$ cat src/rtl/vga_capture.sv
// vga_capture: receives an hsync/vsync/RGB pixel stream on dclk and thresholds
// each active pixel to one bit. It rebuilds a flattened WIDTH x HEIGHT bitmap
// (bit 0 = top-left, index = row*WIDTH+col) and publishes it only once the
// whole frame is complete.
module vga_capture #(
    parameter int WIDTH  = 9,
    parameter int HEIGHT = 9,
    parameter int H_BP   = 48,
    parameter int V_BP   = 33,
    parameter int THRESH = 11
) (
    input  logic                      dclk,
    input  logic                      clr,
    input  logic                      hsync,
    input  logic                      vsync,
    input  logic [2:0]                red,
    input  logic [2:0]                green,
    input  logic [2:0]                blue,
    output logic [0:WIDTH*HEIGHT-1]   bmpOutput,
    output logic                      frame_done,
    output logic                      frame_err,
    output logic [7:0]                frame_count
);

    localparam int NPIX = WIDTH * HEIGHT;
    localparam int IDXW = (NPIX > 1) ? $clog2(NPIX) : 1;
    localparam int POSW = $clog2(H_BP + WIDTH + 1);
    localparam int ROWW = $clog2(HEIGHT + 1);
    localparam int VW   = $clog2(V_BP + 2);

    typedef enum logic [2:0] {
        S_IDLE,
        S_VSYNC,
        S_VBP,
        S_ACTIVE,
        S_COMMIT
    } state_t;

    state_t            state_q, state_d;
    logic              hsync_q, hsync_d, hsync_prev_q, hsync_prev_d;
    logic              vsync_q, vsync_d, vsync_prev_q, vsync_prev_d;
    logic [2:0]        red_q, red_d, green_q, green_d, blue_q, blue_d;
    logic [VW-1:0]     vcnt_q, vcnt_d;
    logic [ROWW-1:0]   row_q, row_d;
    logic [POSW-1:0]   pos_q, pos_d;
    logic              line_act_q, line_act_d;
    logic [0:NPIX-1]   work_q, work_d;
    logic [0:NPIX-1]   bmp_q, bmp_d;
    logic              done_q, done_d;
    logic              err_q, err_d;
    logic [7:0]        count_q, count_d;

    logic              vs_fall, vs_rise, hs_fall, hs_rise;
    logic [4:0]        pix_sum;
    logic              pix_on;
    logic              line_start, capturing;
    logic [ROWW-1:0]   row_cur;
    logic [POSW-1:0]   pos_cur;
    logic [IDXW-1:0]   idx;

    // Input stage: one register layer plus a delayed copy of the syncs for edge detection.
    always_comb begin
        hsync_d      = hsync;
        vsync_d      = vsync;
        red_d        = red;
        green_d      = green;
        blue_d       = blue;
        hsync_prev_d = hsync_q;
        vsync_prev_d = vsync_q;
    end

    // Sync edges (assertion = falling, both syncs active-low) and the thresholded pixel.
    always_comb begin
        vs_fall = vsync_prev_q & ~vsync_q;
        vs_rise = ~vsync_prev_q & vsync_q;
        hs_fall = hsync_prev_q & ~hsync_q;
        hs_rise = ~hsync_prev_q & hsync_q;
        pix_sum = {2'b00, red_q} + {2'b00, green_q} + {2'b00, blue_q};
        pix_on  = (int'(pix_sum) >= THRESH);
    end

    // Frame FSM with the embedded line sub-FSM; a new line starts on the hsync deassertion edge.
    always_comb begin
        state_d    = state_q;
        vcnt_d     = vcnt_q;
        row_d      = row_q;
        pos_d      = pos_q;
        line_act_d = line_act_q;
        work_d     = work_q;
        bmp_d      = bmp_q;
        done_d     = 1'b0;
        err_d      = 1'b0;
        count_d    = count_q;
        line_start = 1'b0;
        capturing  = 1'b0;
        row_cur    = row_q;
        pos_cur    = pos_q;
        idx        = '0;

        unique case (state_q)
            S_IDLE: begin
                if (vs_fall) state_d = S_VSYNC;
            end
            S_VSYNC: begin
                vcnt_d     = '0;
                row_d      = '0;
                line_act_d = 1'b0;
                work_d     = '0;
                if (vs_rise) state_d = S_VBP;
            end
            S_VBP: begin
                if (vs_fall) begin
                    err_d   = 1'b1;
                    state_d = S_VSYNC;
                end else if (hs_rise) begin
                    if (int'(vcnt_q) == V_BP) begin
                        state_d    = S_ACTIVE;
                        line_start = 1'b1;
                        row_cur    = '0;
                    end else begin
                        vcnt_d = vcnt_q + 1'b1;
                    end
                end
            end
            S_ACTIVE: begin
                if (vs_fall) begin
                    err_d      = 1'b1;
                    line_act_d = 1'b0;
                    state_d    = S_VSYNC;
                end else if (hs_fall && line_act_q) begin
                    err_d      = 1'b1;
                    line_act_d = 1'b0;
                    state_d    = S_IDLE;
                end else if (hs_rise) begin
                    line_start = 1'b1;
                    row_cur    = row_q + 1'b1;
                end else begin
                    capturing = line_act_q;
                end
            end
            S_COMMIT: begin
                bmp_d   = work_q;
                done_d  = 1'b1;
                count_d = count_q + 8'd1;
                state_d = vs_fall ? S_VSYNC : S_IDLE;
            end
            default: state_d = S_IDLE;
        endcase

        if (line_start || capturing) begin
            pos_cur    = line_start ? '0 : pos_q;
            row_d      = row_cur;
            line_act_d = 1'b1;
            pos_d      = pos_cur + 1'b1;
            if (int'(pos_cur) >= H_BP) begin
                idx         = IDXW'(int'(row_cur) * WIDTH + int'(pos_cur) - H_BP);
                work_d[idx] = pix_on;
                if (int'(pos_cur) - H_BP == WIDTH - 1) begin
                    line_act_d = 1'b0;
                    if (int'(row_cur) == HEIGHT - 1) state_d = S_COMMIT;
                end
            end
        end
    end

    // State register; reset clears everything including the working buffer.
    always_ff @(posedge dclk) begin
        if (!clr) begin
            state_q      <= S_IDLE;
            hsync_q      <= 1'b0;
            vsync_q      <= 1'b0;
            hsync_prev_q <= 1'b0;
            vsync_prev_q <= 1'b0;
            red_q        <= '0;
            green_q      <= '0;
            blue_q       <= '0;
            vcnt_q       <= '0;
            row_q        <= '0;
            pos_q        <= '0;
            line_act_q   <= 1'b0;
            work_q       <= '0;
            bmp_q        <= '0;
            done_q       <= 1'b0;
            err_q        <= 1'b0;
            count_q      <= '0;
        end else begin
            state_q      <= state_d;
            hsync_q      <= hsync_d;
            vsync_q      <= vsync_d;
            hsync_prev_q <= hsync_prev_d;
            vsync_prev_q <= vsync_prev_d;
            red_q        <= red_d;
            green_q      <= green_d;
            blue_q       <= blue_d;
            vcnt_q       <= vcnt_d;
            row_q        <= row_d;
            pos_q        <= pos_d;
            line_act_q   <= line_act_d;
            work_q       <= work_d;
            bmp_q        <= bmp_d;
            done_q       <= done_d;
            err_q        <= err_d;
            count_q      <= count_d;
        end
    end

    assign bmpOutput   = bmp_q;
    assign frame_done  = done_q;
    assign frame_err   = err_q;
    assign frame_count = count_q;

endmodule

$ cat config.mk
export PLATFORM = asap7
export DESIGN_NAME = vga_capture
export DESIGN_NICKNAME = d
export VERILOG_FILES = /design/src/rtl/vga_capture.sv
export SDC_FILE = /design/constraint.sdc
export NUM_CORES = 1
export LEC_CHECK = 0
export BUFFER_PORTS_ARGS = -buffer_cell BUFx4_ASAP7_75t_R
export CELL_PAD_IN_SITES_DETAIL_PLACEMENT = 1
export CELL_PAD_IN_SITES_GLOBAL_PLACEMENT = 1
export CORE_MARGIN = 1
export CORE_UTILIZATION = 30
export CORNER = TC
export CTS_BUF_LIST = BUFx4_ASAP7_75t_R BUFx8_ASAP7_75t_R
export DETAILED_ROUTE_END_ITERATION = 16
export PLACE_DENSITY_LB_ADDON = 0.1
export SLEW_MARGIN = 20
export SYNTH_ARGS = -nofsm -noshare
export SYNTH_HDL_FRONTEND = slang
export SYNTH_SLANG_ARGS = --single-unit
$ cat constraint.sdc
# times in ps, capacitances in fF
create_clock -name dclk -period 1520 [get_ports dclk]
set_clock_uncertainty 5 [all_clocks]
set_input_delay 152 -clock dclk [delete_from_list [all_inputs] [get_ports dclk]]
set_output_delay 152 -clock dclk [all_outputs]
set_load 10 [all_outputs]
==> results of run 1 <==
-- final cells by class --
type	instances	area, um2	area share, %
clock buffer	47	7.71	4.51
clock inverter	5	0.350	0.205
inverter	145	6.44	3.77
multi-input combinational	782	79.5	46.5
sequential	205	59.8	35.0
tap	166	4.84	2.83
timing repair buffer	115	12.4	7.26
-- Yosys cell counts (2+ instances only) --
| library cell | count | area share (%) |
|---|---|---|
| NOR3x1 | 2 | 0.21 |
| FAx1 | 7 | 0.93 |
| BUFx6f | 4 | 0.38 |
| NOR2x1 | 90 | 5.1 |
| BUFx3 | 8 | 0.46 |
| AO21x1 | 118 | 6.7 |
| AND2x2 | 44 | 2.5 |
| OR4x1 | 33 | 2.2 |
| AND5x1 | 35 | 2.7 |
| OR3x2 | 2 | 0.13 |
| XOR2x2 | 5 | 0.52 |
| OR5x1 | 7 | 0.53 |
| OR2x2 | 7 | 0.40 |
| INVx1 | 140 | 4.0 |
| OAI21x1 | 19 | 1.4 |
| OA211x2 | 132 | 10 |
| AND4x1 | 31 | 2.1 |
| OR3x1 | 39 | 2.2 |
| DFFHQNx1 | 205 | 39 |
| BUFx2 | 87 | 4.1 |
| NAND2x1 | 119 | 6.8 |
| AND3x1 | 34 | 1.9 |
| INVx2 | 4 | 0.15 |
| OA22x2 | 2 | 0.19 |
| XNOR2x2 | 11 | 1.2 |
| AOI211x1 | 6 | 0.68 |
| OA21x2 | 22 | 1.5 |
| AO211x2 | 3 | 0.46 |
| AO32x1 | 3 | 0.23 |
-- critical path, delay by kind of cell, from the launching register on --
kind	cells	cell delay, ps
XOR/XNOR	1	36
flip-flops	1	66
AO/OA/AOI/OAI	4	135
AND/OR/NAND/NOR	7	346
adder cells (fa/ha/maj)	2	161
buffers and inverters	4	120
-- power by group --
group / internal, mW / leakage, nW / switching (mW)
registers: 0.161 / 44.9 / 0.000472
clock network: 0.0974 / 10.7 / 0.0621
logic: 0.00334 / 121 / 0.00609
total: 0.262 / 177 / 0.0687
-- through the flow --
step | instances | instance area (um2) | power [mW]
detailed placement | 1408 | 162 | 0.175
global placement | 1408 | 162 | 0.175
finish | 1465 | 171 | 0.330
CTS | 1460 | 170 | 0.334
global route | 1465 | 171 | 0.340
floorplan | 1231 | 153 | 0.174
-- layer usage --
layer	up-vias	track usage [%]
M2	6192	18.7
M4	111	1.83
M1	4350	-
M6	0	0
M3	430	15.6
M5	0	1.34
M7	-	0
-- state kept, by name, summed over array words and instances (netlist names) --
register,cells
blue_q,3
bmpOutput,81
frame_count,8
frame_done,1
frame_err,1
green_q,3
hsync_prev_d,1
hsync_prev_q,1
line_act_q,1
pos_q,6
red_q,3
row_q,4
state_q,3
vcnt_q,6
vsync_prev_d,1
vsync_prev_q,1
work_q,81
-- cell families after synthesis --
kind of cell               count (synthesis)
AOI/OAI and AO/OA                        310
xor gates and xnor gates                  17
adders and majority gates                  8
buffers and inverters                    244
DFF                                      205
and+or+nand+nor                          447
-- final timing paths --
kind	end	slack (ps)	cells past startpoint
min reg2reg	work_q[6]	63	2
max	work_q[44]	628	18
max reg2reg	work_q[44]	628	18
min	work_q[6]	63	2
-- placed cells by master (no fill, tap or decap), types with 7 or more instances in the layout --
master | synthesis | routed
AND2x2 | 44 | 44
AND3x1 | 34 | 34
AND4x1 | 31 | 31
AND5x1 | 35 | 35
AO21x1 | 118 | 118
BUFx3 | 8 | 7
BUFx4 | 0 | 110
BUFx8 | 0 | 40
DFFHQNx1 | 205 | 205
FAx1 | 7 | 7
INVx1 | 140 | 140
INVx2 | 4 | 7
NAND2x1 | 119 | 119
NOR2x1 | 90 | 90
OA211x2 | 132 | 132
OA21x2 | 22 | 22
OAI21x1 | 19 | 19
OR2x2 | 7 | 7
OR3x1 | 39 | 39
OR4x1 | 33 | 33
OR5x1 | 7 | 7
XNOR2x2 | 11 | 11
==> results.toml, run 1 <==
[floorplan]
coreArea_um2 = 506
die_w_um = 24.6
initial_utilization_pct = 30.3
die_h_um = 24.6
io_pins = 104
fp-row-count = 83
die_area_um2 = 606

[synth]
synth_xor_area_share_pct = 1.79
ys_warn_count = 1
synth_sequential_area_ratio_pct = 39.0
async_flop_share_pct = 0
synthFlopType = "DFFHQNx1"
yosys.cell_types.count = 41
synth_comb_area_leader = "simple AND/OR/NAND/NOR gates"
yosys.area_share.simple_pct = 27.2
synth_fa_ha_area_share_pct = 1.02
syn_avg_cell_area_um2 = 0.125
synth_seq_cells = 205
synth_compound_area_share_pct = 21.9
synth_area_um2 = 153
synth_cells = 1231
mappedNetlistNets = 1251

[worst_setup_path]
crit_required_ps = 1586
cp_max_fo = 13
r2r_start = "vcnt_q[0]"
path_cells = "INVx1 > AND5x1 > AO21x1 > NAND2x1 > AND2x2 > FAx1 > INVx1 > AND2x2 > AO21x1 > OR4x1 > XNOR2x2 > INVx1 > FAx1 > INVx1 > NOR2x1 > NAND2x1 > OA211x2 > AO21x1"
start_kind = "flop"
crit_type = "flop to flop"
crit_path_max_incr_delay_ps = 120
end_kind = "flop"
critPathArrivalTime_ps = 958
slowest_stage = "FAx1"
critical_path.startpoint = "vcnt_q[0]"
cpMostUsedCell = "INVx1"

[timing]
rsz0062_at_grt = "no"
tightest_slew_ps = 261
timing.final.crit_share_pct = 58.7
setup_slack_ps = 628
tns_ps = 0
slew_violations = 0
final-hold-violation-count = 0
slew_headroom_pct = 18.4
max_freq_mhz = 1120
whs_ps = 63.5
min_period_ps = 892
finalSetupViolCount = 0

[clock_network]
cts_tree = "built"
htreeDepth = 1
hold_buffers = 0
cts_max_path_buffers = 3
cts_resized = 0
cts_setup_buffers = 0
numCtsBuffers = 28
root_buffer = "BUFx8"
clk_pin_slew_ps = 16
clk_latency_ps = 87
cts.sinks = 205

[drt]
drt-total-wl_um = 3950
vias_per_cell = 7.57
drt_iter0_markers = 263
num_vias = 11100
wl_m4_um = 213
dr.max_layer_used = "M5"
ant_nets = 0
dr.pass1.iters = 4
avgRoutedWirePerCell_um = 2.70
wl_m2_um = 1750
dr_wl_m3_um = 1890
drc = 0

[global_route]
grt_pass1_wl_um = 6020
grt_max_degree = 104
grt_overflow = 0
grt_pass1_vias = 10400
grt_usage_pct = 7.71

[run_status]
status = "completed"

[run]
drv_cap = 0

[pwr]
p_per_area_nw_per_um2 = 1930
ir_drop_mv = 0.671
leakagePower_nw = 177

[place]
dp_slack_ps = 631
place_congestion = 0.554
port_buffers = 103
hpwlAfterDp_um = 2700

[worst_hold_path]
hp-start = "work_q[6]"
min_path_type = "flop to flop"

[layout]
nets = 1297
utilization_pct = 33.8
area_delta_synth_final_pct = 11.5
num_antenna_cells = 0
fill_cells = 2818
drive_above_1_share_pct = 31.3
Power figures use the tool's default switching activity.
==> inputs of run 2 (changes only) <==
==> constraint.sdc (replaced) <==
# times in ps, capacitances in fF
create_clock -name dclk -period 770 [get_ports dclk]
set_clock_uncertainty 5 [all_clocks]
set_input_delay 77 -clock dclk [delete_from_list [all_inputs] [get_ports dclk]]
set_output_delay 77 -clock dclk [all_outputs]
set_load 10 [all_outputs]
==> run 2 against run 1 <==
Effect of this change: fmax rose by 21%; sequential power up 98%; die area unchanged; non-clock buffer count grew 12; worst setup slack worse by 600 ps; sequential share of layout area is 0.10 points lower; critical path type unchanged; critical endpoint is now work_q[19]; highest routed layer unchanged.
==> results.toml, run 2 (synthesis gave the netlist of run 1 again) <==
[worst_hold_path]
min_path_type = "input port to flop"

[timing]
whs_ps = 12.1
slew_violations = 0
max_freq_mhz = 1350
rsz0062_at_grt = "no"
finalSetupViolCount = 0
slew_headroom_pct = 18.4
final-hold-violation-count = 0
tightest_slew_ps = 261
timing.final.crit_share_pct = 96.2
tns_ps = 0
min_period_ps = 740

[layout]
layout_common_cells = "DFFHQNx1 (205), INVx1 (140), OA211x2 (132)"
seqCellArea_um2 = 59.8
area_delta_synth_final_pct = 11.9
nets = 1309
fin_cells = 1476
fill_cells = 2846
layout_commonest_cell = "DFFHQNx1"
num_antenna_cells = 0
multi_input_area_um2 = 79.5
drive_above_1_share_pct = 31.8
utilization_pct = 33.9

[worst_setup_path]
cp_max_fo = 11
crit_type = "flop to flop"
crit_required_ps = 837
end_kind = "flop"
start_kind = "flop"
critPathArrivalTime_ps = 808

[floorplan]
io_pins = 104
coreArea_um2 = 506
initial_utilization_pct = 30.3
die_area_um2 = 606
die_h_um = 24.6
fp-row-count = 83
die_w_um = 24.6

[pwr]
p_per_area_nw_per_um2 = 3700
leakagePower_nw = 179
ir_drop_mv = 1.19

[global_route]
grt_max_degree = 102
grt_usage_pct = 7.74
grt_overflow = 0
grt_pass1_wl_um = 6000
grt_pass1_vias = 10300

[place]
hpwlAfterDp_um = 2800
placed_cells = 1422
port_buffers = 103
place_congestion = 0.560

[drt]
dr.pass1.iters = 5
drt_iter0_markers = 216
vias_per_cell = 7.48
drt-total-wl_um = 3980
num_vias = 11000
avgRoutedWirePerCell_um = 2.70
drc = 0
ant_nets = 0

[clock_network]
cts.sinks = 205
cts_max_path_buffers = 3
clk_pin_slew_ps = 14
root_buffer = "BUFx8"
cts_tree = "built"
numCtsBuffers = 28
clk_latency_ps = 88
htreeDepth = 1
hold_buffers = 0

[run]
drv_cap = 0

[run_status]
status = "completed"
[run 2: cell types whose count changed in the layout (fill, tap and decap cells not counted)]
cell          previous run  this run
BUFx8                   40        35
INVx2                    7        10
BUFx3                    7        19
BUFx16f                  2         0
BUFx4                  110       111
INVx4                    3         2
CKINVDCx6p67             0         1
BUFx10                   0         1
BUFx6f                   1         3
BUFx2                    1         0
[run 2: repair_timing]
action                                  4_1_cts  5_1_grt
endpoints found under the setup margin        0        4
setup buffers                                 0        2
resized for setup                             0        0
[run 2: power by group]
group          internal (mW)  switching (mW)  leakage, nW
combinational        0.00562          0.0121          124
sequential             0.317        0.000783         44.9
clock                  0.174           0.123         9.90
total                  0.498           0.136          179
[run 2: final timing paths]
kind | from | depth (start not counted) | slack (ps) | endpoint
setup / recovery | vcnt_q[0] | 20 | 30 | work_q[19]
hold / removal | hsync | 2 | 12 | hsync_prev_d
setup reg to reg | vcnt_q[0] | 20 | 30 | work_q[19]
hold reg to reg | frame_count[5] | 2 | 65 | frame_count[5]
[run 2: layer usage]
metal	global-route usage (%)	part of all wire [%]	wire, um	up-vias
M1	-	-	-	4373
M2	18.6	44	1740	6131
M3	15.5	48	1890	423
M4	2.06	5.7	226	110
M5	1.60	3.0	120	0
M6	0	0	0	0
M7	0	0	0	-
[run 2: stage by stage]
step	instance area, um2	power (mW)	setup WS [ps]
6_report	172	0.634	29.5
3_5_place_dp	163	0.346	29.0
3_3_place_gp	163	0.346	40.3
2_1_floorplan	153	0.343	0.252
5_1_grt	172	0.652	3.38
4_1_cts	171	0.641	28.3
[run 2: critical path: stages, from the launching register on]
cell      delay (ps)
DFFHQNx1          66
INVx1             30
AND5x1            54
AO21x1            32
AND3x1            26
AO21x1            21
INVx1             15
FAx1              41
INVx1             32
AND2x2            28
AO21x1            22
OR4x1             40
XNOR2x2           36
INVx1             14
FAx1              56
INVx1             26
AND2x2            42
AND3x1            53
AND2x2            33
AND4x1            31
AO21x1            17
[run 2: area by class of cell]
class	instances	area share, %
Timing Repair Buffer	127	7.73
Tap cell	166	2.82
Clock inverter	8	0.459
Clock buffer	43	4.05
Inverter	145	3.76
Multi-Input combinational cell	782	46.3
Sequential cell	205	34.8
==> inputs of run 3 (changes only) <==
--- a/config.mk
+++ b/config.mk
@@ -13,7 +13,7 @@
 export CORNER = TC
 export CTS_BUF_LIST = BUFx4_ASAP7_75t_R BUFx8_ASAP7_75t_R
 export DETAILED_ROUTE_END_ITERATION = 16
-export PLACE_DENSITY_LB_ADDON = 0.1
+export PLACE_DENSITY = 0.56
 export SLEW_MARGIN = 20
 export SYNTH_ARGS = -nofsm -noshare
 export SYNTH_HDL_FRONTEND = slang
==> run 3 against run 2 <==
Effect of this change: fmax is 0.38% lower; register-to-register slack got worse by 3 ps; largest cell class unchanged; hold slack better by 1.4 ps.
==> results.toml, run 3 (synthesis gave the netlist of run 1 again) <==
[run]
drv_cap = 0

[drt]
drt_iter0_markers = 246
dr.pass1.iters = 4
avgRoutedWirePerCell_um = 2.58
ant_nets = 0
vias_per_cell = 7.64
num_vias = 11200
drt-total-wl_um = 3770
drc = 0

[layout]
layout_commonest_cell = "DFFHQNx1"
nets = 1307
area_delta_synth_final_pct = 11.0
utilization_pct = 33.6
drive_above_1_share_pct = 31.8
num_antenna_cells = 0
layout_common_cells = "DFFHQNx1 (205), INVx1 (140), OA211x2 (132)"
design_area_um2 = 170
fill_cells = 2799
fin_cells = 1464

[clock_network]
root_buffer = "BUFx8"
cts.sinks = 205
cts_max_path_buffers = 3
hold_buffers = 0
clk_pin_slew_ps = 14
htreeDepth = 1
clk_latency_ps = 85
cts_tree = "built"
numCtsBuffers = 28

[timing]
finalSetupViolCount = 0
final-hold-violation-count = 0
tightest_slew_ps = 189
slew_violations = 0
slew_headroom_pct = 41.0
max_freq_mhz = 1350
timing.final.crit_share_pct = 96.5
min_period_ps = 743
whs_ps = 13.5

[worst_setup_path]
critical_path.startpoint = "vcnt_q[0]"
critPathArrivalTime_ps = 817
end_kind = "flop"
crit_required_ps = 843
rrSetupSlack_ps = 27
r2r_start = "vcnt_q[0]"
cp_max_fo = 25
crit_type = "flop to flop"
start_kind = "flop"

[place]
place_congestion = 0.555
port_buffers = 103
hpwlAfterDp_um = 2630
placed_cells = 1420
post_dp_cell_area_um2 = 163

[floorplan]
die_area_um2 = 606
die_h_um = 24.6
die_w_um = 24.6
io_pins = 104
fp-row-count = 83
initial_utilization_pct = 30.3
coreArea_um2 = 506

[global_route]
grt_usage_pct = 7.33
grt_pass1_vias = 10200
grt_pass1_wl_um = 5760
grt_max_degree = 130
grt_overflow = 0

[run_status]
status = "completed"

[pwr]
leakagePower_nw = 177
p_per_area_nw_per_um2 = 3550
ir_drop_mv = 1.28
total_power_uw = 604

[worst_hold_path]
hp-start = "red[1]"
min_path_type = "input port to flop"
-- run 3: cell types whose count changed in the layout (fill, tap and decap cells not counted), sizes merged --
| cell | change |
|---|---|
| BUF | -6 |
| CKINVDC | -1 |
| INV | -5 |
-- run 3: path summary, 6_finish.rpt --
check / endpoint / cells after the start
setup / recovery: work_q[58] / 18
hold / removal: red_q[1] / 2
hold reg to reg: work_q[78] / 2
setup reg to reg: work_q[58] / 18
-- run 3: power by group --
part | switching [mW] | leakage (nW) | internal [mW]
Combinational | 0.0118 | 124 | 0.00553
Sequential | 0.000790 | 44.9 | 0.318
Clock | 0.114 | 8.51 | 0.155
Total | 0.126 | 177 | 0.478
-- run 3: layout make-up --
class	instances	area, um2	area share, %
flip-flops and latches	205	59.8	35.1
clock inverters	2	0.146	0.0857
inverters	145	6.44	3.79
clock buffers	39	6.24	3.67
repair buffers	125	13.0	7.65
well taps	166	4.84	2.84
multi-input cells	782	79.7	46.8
-- run 3: through the flow --
step	worst slack (ps)	TNS, ps
after global placement	23.8	0
after CTS	10.4	0
after floorplan	0.252	0
after detailed placement	12.1	0
final	26.7	0
after global routing	-1.12	-2.48
-- run 3: worst max-delay path, stage by stage (launching register included) --
cell and delay (ps):
DFFHQNx1 65, INVx1 30, AND5x1 53, AO21x1 37, AND3x1 28, AO21x1 21
INVx1 15, FAx1 41, INVx1 26, AND2x2 26, AO21x1 22, OR4x1 41
XNOR2x2 36, INVx1 14, FAx1 32, XNOR2x2 76, OR4x2 87, OA211x2 48
AO21x1 23
-- run 3: timing repair --
item                                    in CTS  in global routing
gates resized for setup                      0                  8
endpoints found under the setup margin       0                 45
setup buffers                                0                  2
-- run 3: routing by layer --
metal	routed length (um)	vias to the layer above	global-route usage, %
M7	3	-	0.0549
M2	1660	6259	17.8
M6	2	2	0.0102
M3	1800	454	14.6
M5	95	4	1.54
M4	220	106	1.58
M1	-	4358	-
